$ cat src/rtl/nrisc_stack_ctrl_if.sv
// rtl/nrisc_stack_ctrl_if.sv - request/acknowledge bus between NRISC_CORE and the call/return stack
interface nrisc_stack_ctrl_if #(
    parameter int TAM   = 16,
    parameter int DEPTH = 8
);
    localparam int SW = $clog2(DEPTH) + 1;

    logic           STACK_req;
    logic [1:0]     STACK_cmd;
    logic [TAM-1:0] STACK_PC_in;
    logic [2:0]     STACK_FLAGS_in;
    logic [TAM-1:0] STACK_OUT;
    logic [2:0]     STACK_FLAGS;
    logic           STACK_ack;
    logic           STACK_busy;
    logic           STACK_empty;
    logic           STACK_full;
    logic [SW-1:0]  STACK_depth;
    logic           STACK_ovf;
    logic           STACK_unf;

    modport master (
        output STACK_req, STACK_cmd, STACK_PC_in, STACK_FLAGS_in,
        input  STACK_OUT, STACK_FLAGS, STACK_ack, STACK_busy, STACK_empty,
               STACK_full, STACK_depth, STACK_ovf, STACK_unf
    );

    modport slave (
        input  STACK_req, STACK_cmd, STACK_PC_in, STACK_FLAGS_in,
        output STACK_OUT, STACK_FLAGS, STACK_ack, STACK_busy, STACK_empty,
               STACK_full, STACK_depth, STACK_ovf, STACK_unf
    );
endinterface

$ cat src/rtl/nrisc_stack_ctrl.sv
// rtl/nrisc_stack_ctrl.sv - call/return LIFO saving PC and ULA flags for NRISC
module nrisc_stack_ctrl #(
    parameter int TAM   = 16,
    parameter int DEPTH = 8
) (
    input  logic               clk,
    input  logic               rst,
    nrisc_stack_ctrl_if.slave  s
);
    localparam int AW = $clog2(DEPTH);
    localparam int SW = AW + 1;
    localparam int EW = TAM + 3;

    typedef enum logic [2:0] {
        IDLE    = 3'd0,
        PUSH_WR = 3'd1,
        POP_RD  = 3'd2,
        POP_OUT = 3'd3,
        CLR     = 3'd4
    } state_t;

    state_t         state, state_nxt;
    logic [SW-1:0]  sp;
    logic [SW-1:0]  sp_dec;
    logic [EW-1:0]  mem [DEPTH];
    logic [EW-1:0]  op_q;
    logic [EW-1:0]  rd_q;
    logic [TAM-1:0] out_q;
    logic [2:0]     flags_q;
    logic           ack_q, ovf_q, unf_q;
    logic           full, empty;

    logic accept, wr_en, rd_en, clr_en, out_en, ovf_set, unf_set, ack_nxt;

    assign full   = (sp == SW'(DEPTH));
    assign empty  = (sp == '0);
    assign sp_dec = sp - SW'(1);

    always_comb begin
        state_nxt = state;
        accept    = 1'b0;
        wr_en     = 1'b0;
        rd_en     = 1'b0;
        clr_en    = 1'b0;
        out_en    = 1'b0;
        ovf_set   = 1'b0;
        unf_set   = 1'b0;
        ack_nxt   = 1'b0;
        case (state)
            IDLE: begin
                if (s.STACK_req) begin
                    accept = 1'b1;
                    case (s.STACK_cmd)
                        2'b01:   state_nxt = PUSH_WR;
                        2'b10:   state_nxt = POP_RD;
                        2'b11:   state_nxt = CLR;
                        default: state_nxt = IDLE;
                    endcase
                end
            end
            PUSH_WR: begin
                ack_nxt   = 1'b1;
                state_nxt = IDLE;
                if (full) ovf_set = 1'b1;
                else      wr_en   = 1'b1;
            end
            POP_RD: begin
                if (empty) begin
                    unf_set   = 1'b1;
                    ack_nxt   = 1'b1;
                    state_nxt = IDLE;
                end else begin
                    rd_en     = 1'b1;
                    state_nxt = POP_OUT;
                end
            end
            POP_OUT: begin
                out_en    = 1'b1;
                ack_nxt   = 1'b1;
                state_nxt = IDLE;
            end
            CLR: begin
                clr_en    = 1'b1;
                ack_nxt   = 1'b1;
                state_nxt = IDLE;
            end
            default: state_nxt = IDLE;
        endcase
    end

    always_ff @(posedge clk) begin
        if (rst) begin
            state   <= IDLE;
            sp      <= '0;
            op_q    <= '0;
            rd_q    <= '0;
            out_q   <= '0;
            flags_q <= '0;
            ack_q   <= 1'b0;
            ovf_q   <= 1'b0;
            unf_q   <= 1'b0;
        end else begin
            state <= state_nxt;
            ack_q <= ack_nxt;
            if (accept) op_q <= {s.STACK_PC_in, s.STACK_FLAGS_in};
            if (wr_en)  sp   <= sp + SW'(1);
            if (rd_en) begin
                rd_q <= mem[sp_dec[AW-1:0]];
                sp   <= sp_dec;
            end
            if (out_en) {out_q, flags_q} <= rd_q;
            if (ovf_set) ovf_q <= 1'b1;
            if (unf_set) unf_q <= 1'b1;
            if (clr_en) begin
                sp    <= '0;
                ovf_q <= 1'b0;
                unf_q <= 1'b0;
            end
        end
    end

    // Storage is deliberately left out of reset; only the write strobe respects rst.
    always_ff @(posedge clk) begin
        if (wr_en && !rst) mem[sp[AW-1:0]] <= op_q;
    end

    assign s.STACK_OUT   = out_q;
    assign s.STACK_FLAGS = flags_q;
    assign s.STACK_ack   = ack_q;
    assign s.STACK_busy  = (state != IDLE);
    assign s.STACK_empty = empty;
    assign s.STACK_full  = full;
    assign s.STACK_depth = sp;
    assign s.STACK_ovf   = ovf_q;
    assign s.STACK_unf   = unf_q;
endmodule

$ cat src/flat_wrapper.sv
// flat-port wrapper written by rule: the top's interface ports become plain ports
module nrisc_stack_ctrl_flat 
#(
    parameter int TAM   = 16,
    parameter int DEPTH = 8
)
  (clk, rst, s_STACK_req, s_STACK_cmd, s_STACK_PC_in, s_STACK_FLAGS_in, s_STACK_OUT, s_STACK_FLAGS, s_STACK_ack, s_STACK_busy, s_STACK_empty, s_STACK_full, s_STACK_depth, s_STACK_ovf, s_STACK_unf);
  nrisc_stack_ctrl_if #(.TAM(TAM), .DEPTH(DEPTH)) s_i ();
  input  logic clk;
  input  logic rst;
  input wire logic [$bits(s_i.STACK_req)-1:0] s_STACK_req;
  input wire logic [$bits(s_i.STACK_cmd)-1:0] s_STACK_cmd;
  input wire logic [$bits(s_i.STACK_PC_in)-1:0] s_STACK_PC_in;
  input wire logic [$bits(s_i.STACK_FLAGS_in)-1:0] s_STACK_FLAGS_in;
  output wire logic [$bits(s_i.STACK_OUT)-1:0] s_STACK_OUT;
  output wire logic [$bits(s_i.STACK_FLAGS)-1:0] s_STACK_FLAGS;
  output wire logic [$bits(s_i.STACK_ack)-1:0] s_STACK_ack;
  output wire logic [$bits(s_i.STACK_busy)-1:0] s_STACK_busy;
  output wire logic [$bits(s_i.STACK_empty)-1:0] s_STACK_empty;
  output wire logic [$bits(s_i.STACK_full)-1:0] s_STACK_full;
  output wire logic [$bits(s_i.STACK_depth)-1:0] s_STACK_depth;
  output wire logic [$bits(s_i.STACK_ovf)-1:0] s_STACK_ovf;
  output wire logic [$bits(s_i.STACK_unf)-1:0] s_STACK_unf;
  assign s_i.STACK_req = s_STACK_req;
  assign s_i.STACK_cmd = s_STACK_cmd;
  assign s_i.STACK_PC_in = s_STACK_PC_in;
  assign s_i.STACK_FLAGS_in = s_STACK_FLAGS_in;
  assign s_STACK_OUT = s_i.STACK_OUT;
  assign s_STACK_FLAGS = s_i.STACK_FLAGS;
  assign s_STACK_ack = s_i.STACK_ack;
  assign s_STACK_busy = s_i.STACK_busy;
  assign s_STACK_empty = s_i.STACK_empty;
  assign s_STACK_full = s_i.STACK_full;
  assign s_STACK_depth = s_i.STACK_depth;
  assign s_STACK_ovf = s_i.STACK_ovf;
  assign s_STACK_unf = s_i.STACK_unf;
  nrisc_stack_ctrl #(.TAM(TAM), .DEPTH(DEPTH)) u_core (.clk(clk), .rst(rst), .s(s_i));
endmodule
$ cat config.mk
export PLATFORM = asap7
export DESIGN_NAME = nrisc_stack_ctrl_flat
export DESIGN_NICKNAME = d
export VERILOG_FILES = /design/src/rtl/nrisc_stack_ctrl_if.sv /design/src/rtl/nrisc_stack_ctrl.sv /design/src/flat_wrapper.sv
export SDC_FILE = /design/constraint.sdc
export NUM_CORES = 1
export LEC_CHECK = 0
export ABC_CLOCK_PERIOD_IN_PS = 450
export BUFFER_PORTS_ARGS = -buffer_cell BUFx3_ASAP7_75t_R
export CAP_MARGIN = 20
export CORE_MARGIN = 1
export CORE_UTILIZATION = 59
export CORNER = TC
export DETAILED_ROUTE_END_ITERATION = 12
export MAX_ROUTING_LAYER = M5
export PLACE_DENSITY = 0.82
export SYNTH_ARGS = -nofsm -noshare
export SYNTH_HDL_FRONTEND = slang
export SYNTH_SLANG_ARGS = --single-unit
$ cat constraint.sdc
# times in ps, capacitances in fF
create_clock -name clk -period 450 [get_ports clk]
set_input_delay 90 -clock clk [delete_from_list [all_inputs] [get_ports clk]]
set_output_delay 90 -clock clk [all_outputs]
set_load 1 [all_outputs]
Word-level counts from Yosys, hierarchy flattened
Memories as Yosys holds them, arrays and structs flattened. A register that Yosys moved wholly into a read port is not among the register bits.
Index checks and enable logic that the tools add are counted.
{"block": "word_totals", "reg_bits": 48, "ramBits": 152, "in_bits": 24, "output_inout_bits": 29, "word_cells": 49, "n_memories": 1}
{"memory": "u_core.mem", "depth": 8, "word_bits": 19, "read_ports": 1, "rd_clocked_by_memory_dff": 1, "wr": 1, "line_no": "nrisc_stack_ctrl.sv:25", "text": "logic [EW-1:0] mem [DEPTH];"}
{"block": "classes", "addsub": 2, "n_eq_ne": 9, "mux": 21, "n_reduce_logical": 8}
{"cell": "2-to-1 mux 1 bit", "count": 14}
{"cell": "case mux 3 bit (3 select lines)", "count": 1}
{"cell": "2-to-1 mux 4 bit", "count": 2}
{"cell": "== test 3 x 2 -> 1 bit (second input constant)", "count": 2}
{"cell": "case mux 3 bit (2 select lines)", "count": 1}
{"cell": "adder 4 x 1 -> 4 bit (second input constant)", "count": 1}
{"cell": "== test 2 bit (second input constant)", "count": 2}
{"cell": "== test 4 bit (second input constant)", "count": 1}
{"cell": "zero test 4 bit", "count": 1}
{"cell": "subtractor 4 x 1 -> 4 bit (second input constant)", "count": 1}
{"cell": "== test 3 x 1 -> 1 bit (second input constant)", "count": 1}
{"cell": "== test 3 bit (second input constant)", "count": 1}
{"cell": "zero test 3 bit", "count": 1}
{"cell": "2-to-1 mux 3 bit", "count": 1}
{"cell": "nonzero test 3 bit", "count": 1}
{"cell": "OR reduction 3 bit", "count": 1}
{"cell": "== test 2 x 1 -> 1 bit (second input constant)", "count": 1}
{"cell": "2-to-1 mux 2 bit", "count": 1}
{"cell": "inequality test 2 bit (second input constant)", "count": 1}
{"cell": "case mux 1 bit (2 select lines)", "count": 1}
{"cell": "nonzero test 2 bit", "count": 1}
{"cell": "OR reduction 2 bit", "count": 1}
{"cell": "logical AND 1 bit", "count": 1}
{"cell": "zero test 1 bit", "count": 1}

Longest topological paths before layout
Gate-level depths: netlist (run 1).
{"block": "logic_depth", "ltp_word": 6, "mapped_depth": 9, "mapped_depth_nobuf": 7}

Worst setup path after synthesis (run 1)
No wires, ideal clock.
{"block": "synth_timing", "kind": "register -> register", "from": "register u_core.sp[1] (netlist: u_core.s.STACK_depth[1])", "to": "register u_core.rd_q[0] (read register of u_core.mem)", "setup_ps": 6.8, "arrival_ps": 319.4, "t_required_ps": 443.2, "path_slack_ps": 123.8, "path_stages_with_launch": 10, "n_path_buf": 2, "period_less_slack_ps": 326.2, "path_cell_list": "DFFHQNx1 -> BUFx6f -> AND3x2 -> NAND2x2 -> INVx2 -> OR4x2 -> OR2x2 -> BUFx6f -> OA33x2 -> OA211x2"}
{"block": "synth_via", "elab_chain_len": 3, "elab_cells_between_ends": 4, "cone_classes": "1 x add/sub; 2 x mux; 1 x reduce/logical"}
{"element": "start: declaration", "line_no": "nrisc_stack_ctrl.sv:23", "text": "logic [SW-1:0] sp;"}
{"element": "start signal: assignment", "line_no": "nrisc_stack_ctrl.sv:106", "text": "if (wr_en) sp <= sp + SW'(1);"}
{"element": "start signal: assignment", "line_no": "nrisc_stack_ctrl.sv:109", "text": "sp <= sp_dec;"}
{"element": "zero test 4 bit", "line_no": "nrisc_stack_ctrl.sv:36", "text": "assign empty = (sp == '0);"}
{"element": "named net s_STACK_empty", "line_no": "flat_wrapper.sv:19", "text": "output wire logic [$bits(s_i.STACK_empty)-1:0] s_STACK_empty;"}
{"element": "2-to-1 mux 1 bit", "line_no": "nrisc_stack_ctrl.sv:68", "text": "if (empty) begin"}
{"element": "2-to-1 mux 1 bit", "line_no": "nrisc_stack_ctrl.sv:49", "text": "case (state)"}
{"element": "end: declaration", "line_no": "nrisc_stack_ctrl.sv:27", "text": "logic [EW-1:0] rd_q;"}
The timed path passes the listed nets, and every way through them passes these cells.
A chain may end at the register's enable or synchronous reset.

Final worst setup path (run 1)
{"block": "layout_timing", "from": "register u_core.sp[1] (netlist: u_core.s.STACK_depth[1])", "to": "output s_STACK_depth[1]"}
{"element": "end: declaration", "line_no": "flat_wrapper.sv:21", "text": "output wire logic [$bits(s_i.STACK_depth)-1:0] s_STACK_depth;"}
No word-level cell between the ends.

==> impl_metrics.py, run 1 <==
metrics = {
    "outcome": {
        "status": "complete, no violations",
    },
    "clock_network": {
        "cts_tree": "done",
        "cts_root_buf": "BUFx4",
        "clock_latency_ps": 98,
        "cts_sinks": 219,
        "holdBufCountCts": 0,
        "postCtsSetupRepairBufs": 0,
        "numCtsBuffers": 26,
        "clk_path_buf_depth": 3,
        "post_cts_resized": 0,
        "htree_levels": 1,
        "clk_pin_slew_ps": 16,
    },
    "synth": {
        "synthArstFlopShare": 0,
        "synth-simple-area-share": 0.199,
        "synth_area_per_cell_um2": 0.132,
        "synth_cells": 1074,
        "synthesis.area_um2": 142,
        "syn_nets": 1098,
        "synth_xor_area_frac": 0.00226,
        "synth_warnings": 1,
        "seq_area_frac_synth": 0.450,
        "synth_fa_ha_area_frac": 0,
        "synth.top_cell.area_share": 0.450,
        "synth_comb_area_leader": "compound AO/OA/AOI/OAI gates",
        "synth.distinct_cells": 31,
        "yosysMostFrequentCell": "DFFHQNx1",
        "synth_top_area_cell": "DFFHQNx1",
        "synth_ff_type": "DFFHQNx1",
        "synth_compound_area_frac": 0.263,
        "synthTopCellsByCount": "219 x DFFHQNx1, 172 x NAND2x1, 120 x OA211x2",
        "ys_top_cells_by_area": "DFFHQNx1 45%, NAND2x1 11%, OA211x2 9.9%, AOI21x1 7.6%, BUFx2 4.9%",
        "synth-seq-cells": 219,
    },
    "setup_path": {
        "ff2ff_setup_slack_ps": 47,
        "rr_worst_depth": 6,
        "critPathLaunchType": "flip-flop",
        "endpoint_kind": "output port",
        "crit_type": "reg -> out",
        "r2r_end": "u_core.rd_q[6]$_SDFFE_PP0P_",
        "required_ps": 360,
        "cp_max_fo": 25,
        "crit_arrival_ps": 342,
        "reg2reg_from": "u_core.s.STACK_depth[1]$_SDFFE_PP0P_",
    },
    "global_routing": {
        "grt_pass1_vias": 8377,
        "grt_start_max_net_pins": 120,
        "track_usage": 0.140,
        "gr-total-overflow": 0,
        "grt_pass1_wl_um": 4310,
    },
    "cells_and_area": {
        "finalNetCount": 1106,
        "instances_no_fill": 1210,
        "area_growth_pct": 6.25,
        "insertedDiodeCount": 0,
        "final_area_um2": 151,
        "n_fill_cell": 1161,
        "drive_gt1_frac": 0.372,
    },
    "route": {
        "ant_nets": 0,
        "wl_m3_um": 1290,
        "first_iter_violations": 253,
        "routed_wl_um": 2720,
        "drc": 0,
        "vias": 9209,
        "m4WireLength_um": 294,
        "wl_per_cell_um": 2.25,
        "top_layer": "M5",
        "vias_per_cell": 7.61,
        "drt-m2-wl_um": 1080,
        "dr.pass1.iters": 4,
    },
    "die": {
        "die_y_um": 17.5,
        "die_w_um": 17.5,
        "rows": 57,
        "die-area_um2": 307,
        "core_area_um2": 238,
        "start_util": 0.598,
        "io-pin-count": 53,
    },
    "timing": {
        "post-route-period-util": 0.960,
        "finalSetupViolCount": 0,
        "finalHoldViolations": 0,
        "fmax_ghz": 2.31,
        "slew_viol_final": 0,
        "relSlewSlack": 0.214,
        "whs_ps": 13.9,
        "fin_skew_ps": 7.68,
        "rsz0062_at_grt": "no",
        "worstMarginPinSlew_ps": 251,
        "finalCriticalPeriod_ps": 432,
        "setup-tns-final_ps": 0,
    },
    "pwr": {
        "p_per_area_mw_per_mm2": 7900,
        "ir_worst_vdd_mv": 4.35,
        "power_frac_seq": 0.552,
        "p_int_mw": 0.921,
        "p_sw_mw": 0.272,
        "p_sw_frac": 0.228,
        "combPwrFrac": 0.089,
        "p_clk_frac": 0.359,
        "p_leak_nw": 158,
    },
    "worst_hold_path": {
        "worstHoldStart": "s_STACK_cmd[1]",
        "hold_path_depth": 2,
        "hold_class": "in -> reg",
        "holdPathEnd": "u_core.state[2]$_SDFFE_PP0P_",
    },
    "job": {
        "drv_cap": 0,
    },
    "placed_design": {
        "place_hpwl_um": 1740,
        "place.port_buffers": 52,
        "dp_cells": 1168,
        "gp_routability_congestion": 0.608,
        "postPlaceCellArea_um2": 145,
    },
}
## routing by layer
layer  vias to the layer above  GRT usage
M1                        3635          -
M2                        5026      0.264
M3                         488      0.216
M4                          60     0.0278
M5                           0     0.0166
M6                           0          -
M7                           -          -
## cell usage in the layout, fill, tap and decap left out, types with 2 or more instances in the layout
master / instances
AND5x1: 4
BUFx4: 3
OR5x1: 3
DFFHQNx1: 218
NOR2x1: 4
AND2x2: 70
OR4x1: 5
AO21x1: 20
OA211x2: 120
NAND2x1: 172
BUFx8: 24
BUFx6f: 3
AO211x2: 3
OR3x1: 3
OA22x2: 3
AND4x1: 3
BUFx4f: 2
AOI21x1: 93
OA33x2: 15
AND3x1: 48
INVx1: 111
BUFx3: 75
OA21x2: 68
XNOR2x2: 2
BUFx2: 11
## per-stage QoR
step | power (mW) | utilization | setup slack [ps]
after floorplan | 0.769 | - | 124
after global routing | 1.22 | 0.635 | 6.37
final | 1.19 | 0.635 | 17.9
after detailed placement | 0.783 | 0.610 | 54.5
after CTS | 1.19 | 0.635 | 17.9
after global placement | 0.781 | 0.610 | 60.6
## state kept, by name (all words and copies together) (netlist names)
register	cells
u_core.state	3
u_core.s.STACK_ovf	1
u_core.s.STACK_unf	1
u_core.s.STACK_ack	1
u_core.s.STACK_OUT	16
u_core.s.STACK_depth	4
u_core.op_q	19
u_core.rd_q	19
u_core.mem	152
u_core.s.STACK_FLAGS	3
## final cells by class
class / instances / area (um^2) / area share
Clock buffer: 41 / 5.74 / 0.0381
Clock inverter: 1 / 0.0729 / 0.000483
Inverter: 112 / 4.91 / 0.0326
Multi-Input combinational cell: 645 / 66.0 / 0.437
Sequential cell: 219 / 63.9 / 0.423
Tap cell: 114 / 3.32 / 0.0220
Timing Repair Buffer: 78 / 7.00 / 0.0464
## worst max-delay path, stage by stage, from the launching register on
cell and delay (ps):
DFFHQNx3 73, BUFx3 47, INVx1 81, BUFx3 40
## cells by family after synthesis
kind of cell	after synthesis
AND/OR/NAND/NOR	317
flip-flops	219
XOR/XNOR	2
buffers and inverters	210
AO/OA/AOI/OAI	326
## worst max path at each step
stage / startpoint / endpoint / slack, ps / cells past startpoint
floorplan: u_core.s.STACK_depth[1]$_SDFFE_PP0P_ / u_core.rd_q[0]$_SDFFE_PP0P_ / 124 / 9
global placement: u_core.s.STACK_depth[1]$_SDFFE_PP0P_ / u_core.rd_q[16]$_SDFFE_PP0P_ / 61 / 6
detailed placement: u_core.s.STACK_depth[1]$_SDFFE_PP0P_ / u_core.rd_q[17]$_SDFFE_PP0P_ / 55 / 6
CTS: u_core.s.STACK_depth[1]$_SDFFE_PP0P_ / s_STACK_depth[1] / 18 / 3
global route: u_core.s.STACK_depth[1]$_SDFFE_PP0P_ / s_STACK_depth[1] / 6 / 3
finish: u_core.s.STACK_depth[1]$_SDFFE_PP0P_ / s_STACK_depth[1] / 18 / 3
## power by group through the flow
stage                     Combinational, mW  Sequential (mW)  Clock, mW
final                                 0.107            0.658      0.428
after global routing                  0.112            0.660      0.447
after CTS                             0.107            0.659      0.429
after detailed placement              0.106            0.677          0
after global placement                0.104            0.677          0
after floorplan                       0.110            0.660          0
Note: power is estimated with default switching activity, not from simulation.
==> run 2, diff against run 1 <==
- ABC_CLOCK_PERIOD_IN_PS: 450 -> 410
- clock period: 450 -> 410 ps (I/O delays scaled with it)
==> impl_metrics.py, run 2 (synthesis gave the netlist of run 1 again) <==
metrics = {
    "timing": {
        "setup_ws_ps": 42.0,
        "setup-tns-final_ps": 0,
        "post-route-period-util": 0.898,
        "rsz0062_at_grt": "no",
        "slew_viol_final": 0,
        "worstMarginPinSlew_ps": 267,
        "relSlewSlack": 0.167,
        "finalCriticalPeriod_ps": 368,
        "fin_skew_ps": 6.79,
        "fmax_ghz": 2.72,
        "finalSetupViolCount": 0,
        "finalHoldViolations": 0,
        "whs_ps": 6.65,
    },
    "setup_path": {
        "cpPeakStageDelay_ps": 77,
        "worst-path-buf-inv": 2,
        "crit_type": "reg -> out",
        "crit_slowest_cell": "DFFHQNx3",
        "required_ps": 328,
        "critPathLaunchType": "flip-flop",
        "crit_family": "buffers and inverters",
        "path_cells": "INVx1 > BUFx3",
        "crit_arrival_ps": 286,
        "cp_max_fo": 18,
        "endpoint_kind": "output port",
    },
    "placed_design": {
        "place.port_buffers": 52,
        "place_hpwl_um": 1720,
        "post-place-ws_ps": 57.4,
        "gp_routability_congestion": 0.596,
    },
    "die": {
        "die_w_um": 17.5,
        "die-area_um2": 307,
        "start_util": 0.598,
        "io-pin-count": 53,
        "rows": 57,
        "die_y_um": 17.5,
        "core_area_um2": 238,
    },
    "cells_and_area": {
        "insertedDiodeCount": 0,
        "area_growth_pct": 6.62,
        "drive_gt1_frac": 0.375,
        "largest_reg_flops": 152,
        "mostFrequentLayoutCells": "218 x DFFHQNx1, 172 x NAND2x1, 120 x OA211x2, 111 x INVx1, 93 x AOI21x1",
        "finalNetCount": 1108,
        "final_common_cell": "DFFHQNx1",
    },
    "clock_network": {
        "clk_pin_slew_ps": 16,
        "clk_path_buf_depth": 3,
        "cts_root_buf": "BUFx4",
        "holdBufCountCts": 0,
        "numCtsBuffers": 26,
        "clock_latency_ps": 97,
        "htree_levels": 1,
        "cts_tree": "done",
        "cts_sinks": 219,
        "post_cts_resized": 0,
        "postCtsSetupRepairBufs": 0,
    },
    "global_routing": {
        "grt_start_max_net_pins": 117,
        "gr-total-overflow": 0,
        "track_usage": 0.134,
        "grt_pass1_wl_um": 4110,
        "grt_pass1_vias": 8138,
    },
    "route": {
        "wl_per_cell_um": 2.19,
        "ant_nets": 0,
        "vias": 9160,
        "routed_wl_um": 2650,
        "drc": 0,
        "first_iter_violations": 324,
        "vias_per_cell": 7.55,
        "dr.pass1.iters": 4,
    },
    "pwr": {
        "p_sw_frac": 0.226,
        "p_int_mw": 1.02,
        "combPwrFrac": 0.089,
        "total_power_mw": 1.32,
        "ir_worst_vdd_mv": 5.03,
        "power_frac_seq": 0.548,
        "p_leak_nw": 159,
        "p_per_area_mw_per_mm2": 8710,
        "p_clk_frac": 0.364,
        "p_sw_mw": 0.298,
    },
    "outcome": {
        "status": "complete, no violations",
    },
    "worst_hold_path": {
        "hold_class": "in -> reg",
    },
    "job": {
        "drv_cap": 0,
    },
}
run 2: cell count changes in the layout (fill, tap and decap cells not counted):
cell	change
BUFx10	+1
BUFx2	+1
BUFx3	+1
BUFx4f	+2
INVx3	-1
run 2: worst paths after layout:
| path | from | end | slack (ps) | cells after the start |
|---|---|---|---|---|
| min | s_STACK_cmd[1] | u_core.state[2]$_SDFFE_PP0P_ | 7 | 2 |
| max | u_core.s.STACK_depth[1]$_SDFFE_PP0P_ | s_STACK_depth[1] | 42 | 2 |
| max reg2reg | u_core.s.STACK_depth[1]$_SDFFE_PP0P_ | u_core.rd_q[10]$_SDFFE_PP0P_ | 47 | 7 |
| min reg2reg | u_core.mem[6][18]$_DFFE_PP_ | u_core.mem[6][18]$_DFFE_PP_ | 52 | 1 |
run 2: area by class of cell:
type / count / area [um^2]
Multi-Input combinational cell: 645 / 66.0
Tap cell: 114 / 3.32
Clock buffer: 44 / 6.05
Sequential cell: 219 / 63.9
Timing Repair Buffer: 80 / 7.29
Fill cell: 1200 / 86.2
Inverter: 112 / 4.91
run 2: worst reg2reg max path: stages (launching register included):
cell      delay [ps]
DFFHQNx3          77
AND3x2            37
NAND2x2           21
INVx2             15
OR4x2             61
OR2x2             54
OA33x2            53
OA211x2           37
run 2: routing by layer:
metal  part of all wire  wire, um  track usage  vias to the layer above
M5                0.019        50       0.0149                        0
M2                 0.42      1100        0.263                     4979
M3                 0.47      1250        0.203                      487
M4                0.095       253       0.0210                       53
M7                    0         0            -                        -
M1                    -         -            -                     3641
M6                    0         0            -                        0
run 2: metrics by stage:
step / std cells / cell area [um^2] / util
detailed placement: 1170 / 145 / 0.612
global placement: 1170 / 145 / 0.612
floorplan: 1074 / 142 / -
global route: 1214 / 151 / 0.637
finish: 1214 / 151 / 0.637
CTS: 1214 / 151 / 0.637
run 2: power by group through the flow:
stage,clock network (mW),registers [mW],logic (mW)
after floorplan,0,0.724,0.120
after global placement,0,0.742,0.115
after detailed placement,0,0.742,0.116
after CTS,0.482,0.722,0.117
after global routing,0.504,0.724,0.123
final,0.480,0.722,0.117
